**src/rtl/inst_executor.sv**
```systemverilog
`default_nettype none
// ============================================================================
// Module   : inst_executor
// Purpose  : Synchronizes decoder command pulses and runs the acquisition
//            window and tagged channel readout sequence.
// Revision : 1.0 - initial release
// ============================================================================
module inst_executor #(
    parameter int SYNC_STAGES = 2,
    parameter int NUM_CH      = 8,
    parameter int SAMPLE_BITS = 10,
    parameter int ACQ_CYCLES  = 64,
    localparam int CHW        = $clog2(NUM_CH)
) (
    input  logic                       clk,
    input  logic                       rst,
    input  logic                       inst_rst,
    input  logic                       inst_readout,
    input  logic                       inst_start,
    output logic                       sample_en,
    output logic [CHW-1:0]             ch_sel,
    input  logic [SAMPLE_BITS-1:0]     ch_data,
    output logic [CHW+SAMPLE_BITS-1:0] out_data,
    output logic                       out_valid,
    input  logic                       out_ready,
    output logic                       rd_done,
    output logic                       busy,
    output logic [7:0]                 status
);

    localparam int ACQW = $clog2(ACQ_CYCLES + 1);

    typedef enum logic [1:0] {
        IDLE = 2'd0,
        ACQ  = 2'd1,
        HOLD = 2'd2,
        READ = 2'd3
    } state_t;

    // Each synchronizer row carries {start, readout, rst}; row SYNC_STAGES-1 is the oldest.
    logic [SYNC_STAGES-1:0][2:0] sync_q, sync_d;
    logic [2:0]                  prev_q;
    logic [2:0]                  cmd;
    logic                        cmd_rst, cmd_rd, cmd_start;

    state_t                       state_q, state_d;
    logic                         err_q, err_d;
    logic                         hold_valid_q, hold_valid_d;
    logic                         sample_en_q, sample_en_d;
    logic [CHW-1:0]               ch_sel_q, ch_sel_d;
    logic [CHW+SAMPLE_BITS-1:0]   out_data_q, out_data_d;
    logic                         out_valid_q, out_valid_d;
    logic                         rd_done_q, rd_done_d;
    logic                         busy_q, busy_d;
    logic [ACQW-1:0]              acq_cnt_q, acq_cnt_d;

    assign sync_d    = {sync_q[SYNC_STAGES-2:0], inst_start, inst_readout, inst_rst};
    assign cmd       = sync_q[SYNC_STAGES-1] & ~prev_q;
    assign cmd_rst   = cmd[0];
    assign cmd_rd    = cmd[1];
    assign cmd_start = cmd[2];

    always_ff @(posedge clk) begin
        if (rst) begin
            sync_q       <= '0;
            prev_q       <= '0;
            state_q      <= IDLE;
            err_q        <= 1'b0;
            hold_valid_q <= 1'b0;
            sample_en_q  <= 1'b0;
            ch_sel_q     <= '0;
            out_data_q   <= '0;
            out_valid_q  <= 1'b0;
            rd_done_q    <= 1'b0;
            busy_q       <= 1'b0;
            acq_cnt_q    <= '0;
        end else begin
            sync_q       <= sync_d;
            prev_q       <= sync_q[SYNC_STAGES-1];
            state_q      <= state_d;
            err_q        <= err_d;
            hold_valid_q <= hold_valid_d;
            sample_en_q  <= sample_en_d;
            ch_sel_q     <= ch_sel_d;
            out_data_q   <= out_data_d;
            out_valid_q  <= out_valid_d;
            rd_done_q    <= rd_done_d;
            busy_q       <= busy_d;
            acq_cnt_q    <= acq_cnt_d;
        end
    end

    always_comb begin
        state_d      = state_q;
        err_d        = err_q;
        hold_valid_d = hold_valid_q;
        sample_en_d  = sample_en_q;
        ch_sel_d     = ch_sel_q;
        out_data_d   = out_data_q;
        out_valid_d  = out_valid_q;
        rd_done_d    = 1'b0;
        acq_cnt_d    = acq_cnt_q;

        if (cmd_rst) begin
            state_d      = IDLE;
            err_d        = 1'b0;
            hold_valid_d = 1'b0;
            sample_en_d  = 1'b0;
            out_valid_d  = 1'b0;
            ch_sel_d     = '0;
            acq_cnt_d    = '0;
        end else begin
            case (state_q)
                IDLE: begin
                    if (cmd_rd) begin
                        err_d = 1'b1;
                    end else if (cmd_start) begin
                        state_d     = ACQ;
                        sample_en_d = 1'b1;
                        acq_cnt_d   = '0;
                    end
                end
                ACQ: begin
                    if (cmd_rd || cmd_start) begin
                        err_d = 1'b1;
                    end
                    if (acq_cnt_q == ACQW'(ACQ_CYCLES - 1)) begin
                        state_d      = HOLD;
                        sample_en_d  = 1'b0;
                        hold_valid_d = 1'b1;
                        acq_cnt_d    = '0;
                    end else begin
                        acq_cnt_d = acq_cnt_q + ACQW'(1);
                    end
                end
                HOLD: begin
                    if (cmd_rd) begin
                        state_d     = READ;
                        ch_sel_d    = '0;
                        out_valid_d = 1'b0;
                    end else if (cmd_start) begin
                        state_d      = ACQ;
                        hold_valid_d = 1'b0;
                        sample_en_d  = 1'b1;
                        acq_cnt_d    = '0;
                    end
                end
                READ: begin
                    if (cmd_rd || cmd_start) begin
                        err_d = 1'b1;
                    end
                    // Mux data is settled one cycle after ch_sel moves, so a word is
                    // captured only in the cycle that follows each channel advance.
                    if (!out_valid_q) begin
                        out_data_d  = {ch_sel_q, ch_data};
                        out_valid_d = 1'b1;
                    end else if (out_ready) begin
                        out_valid_d = 1'b0;
                        if (ch_sel_q == CHW'(NUM_CH - 1)) begin
                            rd_done_d    = 1'b1;
                            ch_sel_d     = '0;
                            hold_valid_d = 1'b0;
                            state_d      = IDLE;
                        end else begin
                            ch_sel_d = ch_sel_q + CHW'(1);
                        end
                    end
                end
                default: state_d = IDLE;
            endcase
        end

        busy_d = (state_d == ACQ) || (state_d == READ);
    end

    assign sample_en = sample_en_q;
    assign ch_sel    = ch_sel_q;
    assign out_data  = out_data_q;
    assign out_valid = out_valid_q;
    assign rd_done   = rd_done_q;
    assign busy      = busy_q;
    assign status    = {err_q, 3'b000, hold_valid_q, busy_q, state_q};

endmodule
`default_nettype wire

```
**config.mk**
```make
export PLATFORM = ihp-sg13g2
export DESIGN_NAME = inst_executor
export DESIGN_NICKNAME = d
export VERILOG_FILES = /design/src/rtl/inst_executor.sv
export SDC_FILE = /design/constraint.sdc
export NUM_CORES = 1
export LEC_CHECK = 0
export CAP_MARGIN = 20
export CELL_PAD_IN_SITES_DETAIL_PLACEMENT = 0
export CELL_PAD_IN_SITES_GLOBAL_PLACEMENT = 2
export CORE_MARGIN = 17
export CORE_UTILIZATION = 36
export CTS_BUF_LIST = sg13g2_buf_8 sg13g2_buf_16
export DETAILED_ROUTE_END_ITERATION = 10
export DONT_BUFFER_PORTS = 1
export GPL_TIMING_DRIVEN = 0
export PLACE_DENSITY_LB_ADDON = 0.1
export SLEW_MARGIN = 20
export SYNTH_ARGS = -nofsm -noshare
export SYNTH_HDL_FRONTEND = slang
export SYNTH_SLANG_ARGS = --single-unit
```
**constraint.sdc**
```tcl
create_clock -name clk -period 0.9 [get_ports clk]
set_input_delay 0.09 -clock clk [delete_from_list [all_inputs] [get_ports clk]]
set_output_delay 0.09 -clock clk [all_outputs]
set_load 0.03 [all_outputs]
```
* After elaboration in Yosys (flattened, before gate mapping)
Cells that the tools add are included.
** Storage, ports and cells
- Register bits :: 40
- Bits in latches :: 0
- Bits in writable memories :: 0
- Bits in read-only memories :: 0
- Bits of input ports :: 16
- Output and inout bits :: 28
- Logic and storage cells :: 94
- Memories kept :: 0
** Operators by class
- Add/sub/neg operators :: 2
- Multiply operators :: 0
- Div/mod/pow operators :: 0
- Order comparisons :: 0
- Eq/ne operators :: 18
- Shifts and indexed selects :: 0
- Multiplexer cells :: 37
- Bitwise operators :: 6
- Reduce and logical (&&, ||, !) cells :: 18
** Operator list (number)
- $mux 7 :: 3
- $ne 2x2->1 const B :: 9
- $mux 2 :: 8
- $mux 1 :: 15
- $pmux 7 s2 :: 1
- $mux 3 :: 4
- $reduce_and 3->1 :: 3
- $pmux 2 s4 :: 1
- $reduce_and 4->1 :: 2
- $add 7x1->7 const B :: 1
- $eq 7x6->1 const B :: 1
- $reduce_and 7->1 :: 1
- $eq 2x2->1 const B :: 3
- $pmux 1 s2 :: 3
- $pmux 3 s2 :: 1
- $reduce_bool 2->1 :: 3
- $reduce_or 2->1 :: 3
- $reduce_or 5->1 :: 1
- $eq 2x1->1 const B :: 2
- $ne 2x1->1 const B :: 2
- $not 1->1 :: 4
- $add 3x1->3 const B :: 1
- $and 3x3->3 :: 1
- $eq 3x3->1 const B :: 1
- 6 further kinds :: 7

* Logic depth before layout (Yosys ltp)
Gate-level depths: netlist (run 1).
- Depth in word-level cells :: 8
- Gate-level depth with buffers :: 6
- Depth with buffers taken out :: 4

* Worst setup path after synthesis (run 1)
Ideal clock, no wire load.
- Path type :: reg2reg
- Start point :: reg state_q[0]
- End point :: reg out_data_q[10], in the netlist out_data[10]
- Setup time :: 0.126 ns
- Arrival :: 0.910 ns
- Data required time :: 0.774 ns
- Path slack :: -0.136 ns
- Cell stages (with the launch flop) :: 7
- Buffers on the path :: 2
- Period minus slack after synthesis :: 1.036 ns
- Path through :: dfrbpq_1 > buf_8 > nand2_1 > nor3_1 > buf_2 > nand2_1 > a21oi_1
** Between the ends
- Word-level cells in the longest chain between the ends :: 2
** RTL lines
- from (decl) :: RTL line 46 : state_t state_q, state_d;
- from (signal assigned) :: RTL line 80 : state_q <= state_d;
- $eq 2x2->1 :: RTL line 113 : case (state_q)
- $reduce_and 3->1 (no source line)
- to (signal assigned) :: RTL line 85 : out_data_q <= out_data_d;
- to (decl) :: RTL line 51 : logic [CHW+SAMPLE_BITS-1:0] out_data_q, out_data_d;
Every way passes these cells.
A chain may end at the register's enable or synchronous reset.

* Worst setup path in the final report (run 1)
- Start point :: reg state_q[1]
- End point :: reg hold_valid_q
** Between the ends
- Word-level cells in the longest chain between the ends :: 3
- Elaborated cells between the ends (all ways) :: 12
- Classes of those cells :: eq/ne: 9; mux: 1; reduce/logical: 2
** RTL lines
- $eq 2x2->1 or $eq 2x1->1 (tied branches) :: RTL line 113
- $ne 2x2->1 (no source line) or $reduce_bool 3->1 (tied branches)
- $reduce_and 7->1 (no source line)
- to (signal assigned) :: RTL line 82 : hold_valid_q <= hold_valid_d;
- to (decl) :: RTL line 48 : logic hold_valid_q, hold_valid_d;
Parallel ways exist; a longest one is shown, timed or not.

==> flow_metrics.py, run 1 <==
metrics = {
    "power": {
        "p_clk_share_pct": 32.6,
        "p_leak_uw": 0.278,
        "intPower_uw": 3210,
        "sw_frac_of_total_pct": 15.6,
        "peakVddDrop_mv": 4.88,
        "pwr-share-seq_pct": 62.9,
        "combPwrFrac_pct": 4.5,
        "finalPower_uw": 3800,
        "power.density_nw_per_um2": 823,
        "p_switching_uw": 591,
    },
    "grt": {
        "grt_pass1_wl_um": 9730,
        "antenna_found_initial": 0,
        "grt_util_all_layers_pct": 5.64,
        "grt_max_degree": 10,
        "grt_pass1_vias": 1456,
        "overflow": 0,
    },
    "cts": {
        "cts.sinks": 39,
        "cts_made_buffers": 9,
        "htreeDepth": 3,
        "cts_root_buf": "buf_8",
        "clock_latency_ns": 0.17,
        "clk_pin_slew_ns": 0.03,
        "clockBufferDepth": 2,
        "cts_tree": "built",
    },
    "detailed_routing": {
        "antenna_left": 0,
        "routed_wl_um": 6430,
        "viasPerCell": 5.16,
        "drtPass1Iterations": 5,
        "routedWlPerCell_um": 23.2,
        "vias": 1430,
        "drc": 0,
        "drt_iter0_markers": 71,
    },
    "timing": {
        "setup_viol_count_final": 30,
        "max_slew_margin_pct": 87.6,
        "period_minus_slack_ns": 1.10,
        "rsz0062_at_grt": "true",
        "drv_slew": 0,
        "fin_skew_ns": 0.00517,
        "drv_fanout": 0,
        "fmax_mhz": 906,
        "tightest_slew_ns": 0.311,
        "period_share_pct": 123,
        "setup_slack_ns": -0.203,
        "hold_viol_final": 0,
    },
    "setup_path": {
        "critPathKind": "reg2reg",
        "cp-end-kind": "flip-flop",
        "required_ns": 0.95,
        "arrival_ns": 1.15,
        "crit_fanout": 6,
        "reg2reg_from": "state_q[1]",
        "crit_start": "state_q[1]",
        "start_kind": "flip-flop",
    },
    "logic_synthesis": {
        "synthMostInstantiatedCell": "dfrbpq_1",
        "yosys_register_bits": 39,
        "synth_top_area_share_pct": 58.4,
        "yosysWarnings": 1,
        "synth_commonest_cells": "dfrbpq_1 (39), nand2_1 (32), a21oi_1 (29)",
        "syn_inst": 190,
        "synthFlopType": "dfrbpq_1",
        "synth_area_per_cell_um2": 17.2,
        "yosysTopAreaCell": "dfrbpq_1",
        "synth.distinct_cells": 27,
        "yosysSeqAreaShare_pct": 58.4,
        "ys_top_cells_by_area": "dfrbpq_1 (58%), a21oi_1 (8.0%), nand2_1 (7.1%)",
        "syn_area_um2": 3270,
    },
    "finish": {
        "areaGrowthSynthToFinish_pct": 41.0,
        "insertedDiodeCount": 0,
        "fillers": 493,
        "instances_no_fill": 277,
        "design_area_um2": 4620,
        "layout-drive-gt1-share_pct": 28.5,
        "nets": 289,
    },
    "die": {
        "fp.dieW_um": 129,
        "fp.coreArea_um2": 8620,
        "start_util_pct": 38.0,
        "n_tap_cell": 0,
        "die_h_um": 129,
        "dieArea_um2": 16700,
        "num_rows": 24,
        "boundaryPins": 44,
    },
    "place": {
        "pre_cts_ws_ns": -0.475,
        "gp_congestion": 0.514,
        "place_hpwl_um": 4500,
        "place_area_um2": 3650,
        "placed_cells_incl_taps": 238,
        "port_buffers": 0,
    },
    "outcome": {
        "violations": "negative setup slack",
        "outcome": "complete, but fails checks",
    },
    "flow_run": {
        "max-cap-violations": 0,
    },
    "hold_path": {
        "holdCritStartpoint": "ch_data[1]",
        "hold_class": "in2reg",
    },
}
## worst max-delay path: stages, from the launching register on
cell,delay (ns)
dfrbpq_2,0.23
buf_8,0.10
buf_16,0.07
nand2b_2,0.13
buf_8,0.10
buf_1,0.07
nor3_2,0.12
o21ai_1,0.09
a21oi_1,0.07
## timing repair
item,in CTS,in global routing
setup endpoints to repair,30,30
gates resized for setup,62,19
endpoints found under the hold margin,3,0
hold buffers,3,0
pin swaps,24,9
setup buffers,21,2
## layout by cell type (no fill, tap or decap), types with 5 or more instances in the layout
cell      Yosys  layout
nor2b_1      13      12
dfrbpq_1     39      36
nand2_2       0      20
tiehi         1      39
buf_2         3       5
buf_8         2      20
buf_16        0       5
buf_1        13      25
nand2_1      32      12
inv_1         4       9
o21ai_1       5       5
a21oi_2       0      13
a21oi_1      29      16
and2_1        5       5
nand3_1       8       8
## worst paths after layout
path                            depth (start not counted)  slack (ns)      endpoint
worst max-delay path                                    8       -0.20  hold_valid_q
worst min-delay path                                    2        0.02   out_data[1]
worst max register to register                          8       -0.20  hold_valid_q
worst min register to register                          1        0.25     sync_q[3]
## cell type report
cell class / instances / area, um2 / share of cell area (%)
sequential: 39 / 1920 / 41.5
multi-input combinational: 127 / 1340 / 29.0
timing repair buffer: 34 / 593 / 12.9
tie: 42 / 305 / 6.60
clock buffer: 9 / 212 / 4.60
buffer: 16 / 183 / 3.97
inverter: 4 / 34.5 / 0.747
clock inverter: 6 / 32.7 / 0.708
## per-stage QoR
stage               setup TNS (ns)  util, %  hold slack, ns
floorplan                  -0.0937        -           0.180
global placement             -2.57     41.7           0.181
detailed placement           -9.07     42.3           0.183
CTS                          -4.10     52.1          0.0135
global route                 -5.61     53.5         0.00873
finish                       -4.10     53.5          0.0214
## layer usage
layer / wire [um] / vias to the layer above / global-route usage [%]
Metal5: 0 / - / 0
Metal4: 36 / 0 / 0
Metal3: 2660 / 10 / 8.27
Metal2: 3730 / 632 / 15.1
Metal1: - / 788 / -
## cell families (layout without fill, tap and decap cells)
family          Yosys count  after routing  synth area share [%]
simple gates             89             89                  24.3
flops                    39             39                  58.4
compound gates           35             35                  9.76
buf+inv                  22             69                  5.82
xor+xnor                  3              3                  1.33
other cells               2             42                 0.443
## power by group through the flow
stage	Clock [uW]	Combinational, uW	Sequential [uW]
5_1_grt	1350	187	2390
4_1_cts	1280	155	2390
6_report	1240	172	2390
3_3_place_gp	0	108	2410
3_5_place_dp	0	113	2410
2_1_floorplan	0	91.6	2410
## registers in the layout, indices dropped and copies added, names as in the netlist
signal and cells:
sync_d 3, rd_done 1, sync_q 3, state_q 2, sample_en 1, acq_cnt_q 7, out_data 13, out_valid 1
prev_q 3, err_q 1, ch_sel 3, hold_valid_q 1
Power figures use the tool's default switching activity.
==> run 2: changes to the inputs <==
==> constraint.sdc (replaced) <==
create_clock -name clk -period 0.9 [get_ports clk]
set_input_delay 0.18 -clock clk [delete_from_list [all_inputs] [get_ports clk]]
set_output_delay 0.18 -clock clk [all_outputs]
set_load 0.03 [all_outputs]
==> flow_metrics.py, run 2 (synthesized netlist as in run 1, its figures left out) <==
metrics = {
    "setup_path": {
        "crit_fanout": 6,
        "r2r_slack_ns": -0.20,
        "critPathKind": "reg2reg",
        "cp-end-kind": "flip-flop",
        "reg2reg_from": "state_q[1]",
        "slowest_delay_ns": 0.23,
        "cpMaxStageDelayCell": "dfrbpq_2",
        "start_kind": "flip-flop",
        "arrival_ns": 1.15,
        "crit_start": "state_q[1]",
        "crit_path_end": "hold_valid_q",
        "path_cells": "buf_8 -> buf_16 -> nand2b_2 -> buf_8 -> buf_1 -> nor3_2 -> o21ai_1 -> a21oi_1",
        "required_ns": 0.95,
        "rr_endpoint": "hold_valid_q",
        "ff2ff_path_depth": 8,
        "crit_top_cell": "buf_8",
    },
    "die": {
        "num_rows": 24,
        "start_util_pct": 38.0,
        "dieArea_um2": 16700,
        "die_h_um": 129,
        "fp.dieW_um": 129,
        "fp.coreArea_um2": 8620,
        "n_tap_cell": 0,
        "boundaryPins": 44,
    },
    "timing": {
        "fmax_mhz": 906,
        "drv_slew": 0,
        "drv_fanout": 0,
        "rsz0062_at_grt": "true",
        "fin_skew_ns": 0.00380,
        "hold_viol_final": 0,
        "period_minus_slack_ns": 1.10,
        "max_slew_margin_pct": 87.7,
        "period_share_pct": 123,
        "setup_slack_ns": -0.204,
        "setup_viol_count_final": 30,
        "tightest_slew_ns": 0.308,
    },
    "detailed_routing": {
        "vias": 1408,
        "wl_metal4_um": 43,
        "antenna_left": 0,
        "routed_wl_um": 6390,
        "dr_wl_metal3_um": 2660,
        "viasPerCell": 5.14,
        "drc": 0,
        "wl_metal2_um": 3690,
        "drtPass1Iterations": 4,
        "routedWlPerCell_um": 23.3,
        "drt_iter0_markers": 66,
    },
    "power": {
        "p_leak_uw": 0.280,
        "power.density_nw_per_um2": 831,
        "peakVddDrop_mv": 4.68,
    },
    "grt": {
        "grt_pass1_wl_um": 9690,
        "grt_pass1_vias": 1429,
        "grt_util_all_layers_pct": 5.64,
        "grt_max_degree": 10,
        "antenna_found_initial": 0,
        "overflow": 0,
    },
    "finish": {
        "insertedDiodeCount": 0,
        "nets": 286,
        "instances_no_fill": 274,
        "areaGrowthSynthToFinish_pct": 39.2,
        "final_cell_mix": "tiehi (39), dfrbpq_1 (36), buf_1 (25)",
        "layout-drive-gt1-share_pct": 28.1,
        "final_util_pct": 52.9,
        "largest_reg_flops": 13,
        "final_common_cell": "tiehi",
    },
    "cts": {
        "postCtsHoldBufs": 0,
        "cts.sinks": 39,
        "htreeDepth": 3,
        "cts_tree": "built",
        "cts_root_buf": "buf_8",
        "cts_made_buffers": 9,
        "clockBufferDepth": 2,
        "clock_latency_ns": 0.17,
        "clk_pin_slew_ns": 0.03,
    },
    "hold_path": {
        "hold_class": "in2reg",
    },
    "outcome": {
        "outcome": "complete, but fails checks",
        "violations": "negative setup slack",
    },
    "place": {
        "port_buffers": 0,
        "placed_cells_incl_taps": 238,
        "place_hpwl_um": 4500,
        "gp_congestion": 0.514,
    },
    "flow_run": {
        "max-cap-violations": 0,
    },
}
==> run 2: cell types whose count changed in the layout (fill, tap and decap cells not counted), sizes merged <==
cell	before	now
dlygate4sd3	3	0
==> run 2: cell type report <==
cell class / count / area (um2)
flip-flops and latches: 39 / 1920
fillers: 498 / 4060
plain buffers: 16 / 183
inverters: 4 / 34.5
multi-input cells: 127 / 1330
clock buffers: 9 / 212
tie cells: 42 / 305
clock inverters: 6 / 32.7
repair buffers: 31 / 544
==> run 2: how the worst min path moves through the flow <==
stage          startpoint  depth (start not counted)  slack (ns)   endpoint
2_1_floorplan   sync_d[3]                          1        0.25  sync_q[3]
3_3_place_gp    sync_d[5]                          1        0.25  sync_q[5]
3_5_place_dp    sync_d[3]                          1        0.25  sync_q[3]
4_1_cts        inst_start                          1        0.08  sync_d[5]
5_1_grt          inst_rst                          1        0.08  sync_d[3]
6_report         inst_rst                          1         0.1  sync_d[3]
==> run 2: per-stage QoR <==
step	setup TNS, ns	power (uW)	worst slack (ns)	hold slack [ns]	area, um2
2_1_floorplan	-0.0937	2500	-0.0388	0.246	3590
3_3_place_gp	-2.57	2510	-0.163	0.249	3590
3_5_place_dp	-9.07	2520	-0.475	0.250	3650
4_1_cts	-4.10	3820	-0.193	0.0842	4440
5_1_grt	-5.61	3920	-0.268	0.0757	4560
6_report	-4.13	3790	-0.204	0.0952	4560
==> run 2: worst max-delay path: cells and delay by family (launching register included) <==
| family | cells | cell delay, ns |
|---|---|---|
| AO/OA/AOI/OAI | 2 | 0.16 |
| buffers and inverters | 4 | 0.34 |
| flip-flops | 1 | 0.23 |
| AND/OR/NAND/NOR | 2 | 0.25 |
==> run 2: layer usage <==
metal / GRT usage (%) / part of all wire [%] / vias to the layer above
Metal1: - / - / 784
Metal2: 15.2 / 58 / 616
Metal4: 0 / 0.67 / 0
Metal3: 8.18 / 42 / 8
Metal5: 0 / 0 / -
==> run 2: power breakdown <==
group          total [uW]  internal (uW)  switching (uW)
clock                1230            754             481
sequential           2390           2380            11.6
combinational         164           69.3            94.5
==> run 2: timing repair <==
action / 4_1_cts / 5_1_grt
pin swaps: 24 / 9
setup buffers: 21 / 2
setup endpoints to repair: 30 / 30
resized for setup: 62 / 17
==> run 3: changes to the inputs <==
Settings changed: CORE_UTILIZATION 36 to 40.
Clock period 0.9 ns to 1.3 ns, I/O delays scaled along.
==> flow_metrics.py, run 3 (synthesized netlist as in run 1, its figures left out) <==
metrics = {
    "die": {
        "start_util_pct": 41.9,
        "dieArea_um2": 15500,
        "n_tap_cell": 0,
        "fp.dieW_um": 124,
        "num_rows": 23,
        "fp.coreArea_um2": 7800,
        "die_h_um": 124,
        "boundaryPins": 44,
    },
    "finish": {
        "final_cell_mix": "tiehi (39), dfrbpq_1 (37), nand2_1 (31)",
        "regArea_um2": 1910,
        "layout-drive-gt1-share_pct": 10.8,
        "largest_reg_flops": 13,
        "areaGrowthSynthToFinish_pct": 18.7,
        "insertedDiodeCount": 0,
        "final_util_pct": 49.8,
        "fillers": 475,
        "final_common_cell": "tiehi",
        "multi_input_area_um2": 1170,
        "nets": 268,
    },
    "outcome": {
        "outcome": "finished clean",
    },
    "detailed_routing": {
        "drc": 0,
        "antenna_left": 0,
        "viasPerCell": 5.39,
        "drtPass1Iterations": 4,
        "drt_iter0_markers": 40,
        "vias": 1353,
        "routed_wl_um": 5800,
        "routedWlPerCell_um": 23.1,
    },
    "cts": {
        "cts.sinks": 39,
        "clock_latency_ns": 0.17,
        "htreeDepth": 3,
        "clockBufferDepth": 2,
        "clk_pin_slew_ns": 0.03,
        "cts_tree": "built",
        "cts_root_buf": "buf_8",
        "cts_made_buffers": 9,
    },
    "setup_path": {
        "critPathKind": "reg2reg",
        "path_cells": "buf_8 -> buf_2 -> nand2_2 -> or3_1 -> buf_2 -> buf_2 -> nand2_1 -> a21oi_1",
        "slowest_delay_ns": 0.25,
        "crit_fanout": 8,
        "crit_buf_inv": 4,
        "cp-end-kind": "flip-flop",
        "start_kind": "flip-flop",
        "cpMaxStageDelayCell": "dfrbpq_2",
        "arrival_ns": 1.25,
        "crit_top_cell": "buf_2",
        "critical-path-top-delay-family": "buffers and inverters",
        "required_ns": 1.35,
    },
    "timing": {
        "drv_slew": 0,
        "tightest_slew_ns": 0.371,
        "fin_hold_ws_ns": 0.181,
        "setup_viol_count_final": 0,
        "drv_fanout": 0,
        "period_share_pct": 92.7,
        "fmax_mhz": 830,
        "period_minus_slack_ns": 1.20,
        "rsz0062_at_grt": "false",
        "hold_viol_final": 0,
        "max_slew_margin_pct": 85.2,
        "tns_ns": 0,
        "fin_skew_ns": 0.00414,
        "setup_slack_ns": 0.0954,
    },
    "grt": {
        "grt_pass1_vias": 1327,
        "grt_max_degree": 10,
        "overflow": 0,
        "grt_util_all_layers_pct": 5.26,
        "antenna_found_initial": 0,
        "grt_pass1_wl_um": 8830,
    },
    "place": {
        "gp_congestion": 0.544,
        "port_buffers": 0,
        "pre_cts_ws_ns": -0.288,
        "place_hpwl_um": 4510,
    },
    "flow_run": {
        "max-cap-violations": 0,
    },
    "power": {
        "combPwrFrac_pct": 3.1,
        "sw_frac_of_total_pct": 14.6,
        "p_clk_share_pct": 32.1,
        "p_leak_uw": 0.258,
        "power.density_nw_per_um2": 657,
        "p_switching_uw": 373,
        "pwr-share-seq_pct": 64.8,
        "intPower_uw": 2180,
        "peakVddDrop_mv": 5.75,
    },
    "hold_path": {
        "hold_class": "in2reg",
    },
}
==> run 3: cell type report <==
| cell class | instances | area share [%] |
|---|---|---|
| plain buffers | 18 | 4.34 |
| clock buffers | 9 | 5.46 |
| clock inverters | 1 | 0.140 |
| inverters | 4 | 0.560 |
| multi-input cells | 127 | 30.1 |
| flip-flops and latches | 39 | 49.3 |
| tie cells | 42 | 7.85 |
| repair buffers | 11 | 2.29 |
==> run 3: what timing repair did <==
item / in CTS / in global routing
pin swaps: 0 / 2
setup endpoints to repair: 19 / 14
resized for setup: 6 / 3
hold buffers: 0 / 0
setup buffers: 1 / 2
==> run 3: path summary, 6_finish.rpt <==
kind | endpoint | depth (start not counted) | slack (ns) | from
max | out_data[1] | 8 | 0.1 | state_q[0]
min | sync_d[5] | 1 | 0.18 | inst_start
max reg2reg | out_data[1] | 8 | 0.1 | state_q[0]
min reg2reg | sync_q[5] | 1 | 0.26 | sync_d[5]
==> run 3: power by group through the flow <==
stage                     sequential, uW  combinational (uW)  clock [uW]
final                               1650                79.6         819
after global routing                1650                88.7         886
after CTS                           1650                77.2         839
after detailed placement            1670                75.9           0
after global placement              1670                71.5           0
after floorplan                     1660                61.1           0
==> run 3: metrics by stage <==
stage	cell area, um2	power, uW	cells
after floorplan	3560	1730	230
after global placement	3560	1740	230
after detailed placement	3620	1740	238
after CTS	3860	2570	249
after global routing	3880	2630	251
final	3880	2550	251
==> run 3: worst reg2reg max path, stage delays in order (launching register included) <==
cell and delay, ns:
dfrbpq_2 0.25, buf_8 0.10, buf_2 0.12, nand2_2 0.08
or3_1 0.19, buf_2 0.10, buf_2 0.12, nand2_1 0.07
a21oi_1 0.07
==> run 3: per-layer routing <==
layer | track usage, % | routed length, um | up-vias
Metal5 | 0 | 0 | -
Metal4 | 0 | 98 | 0
Metal3 | 8.04 | 2560 | 20
Metal2 | 13.7 | 3140 | 593
Metal1 | - | - | 740
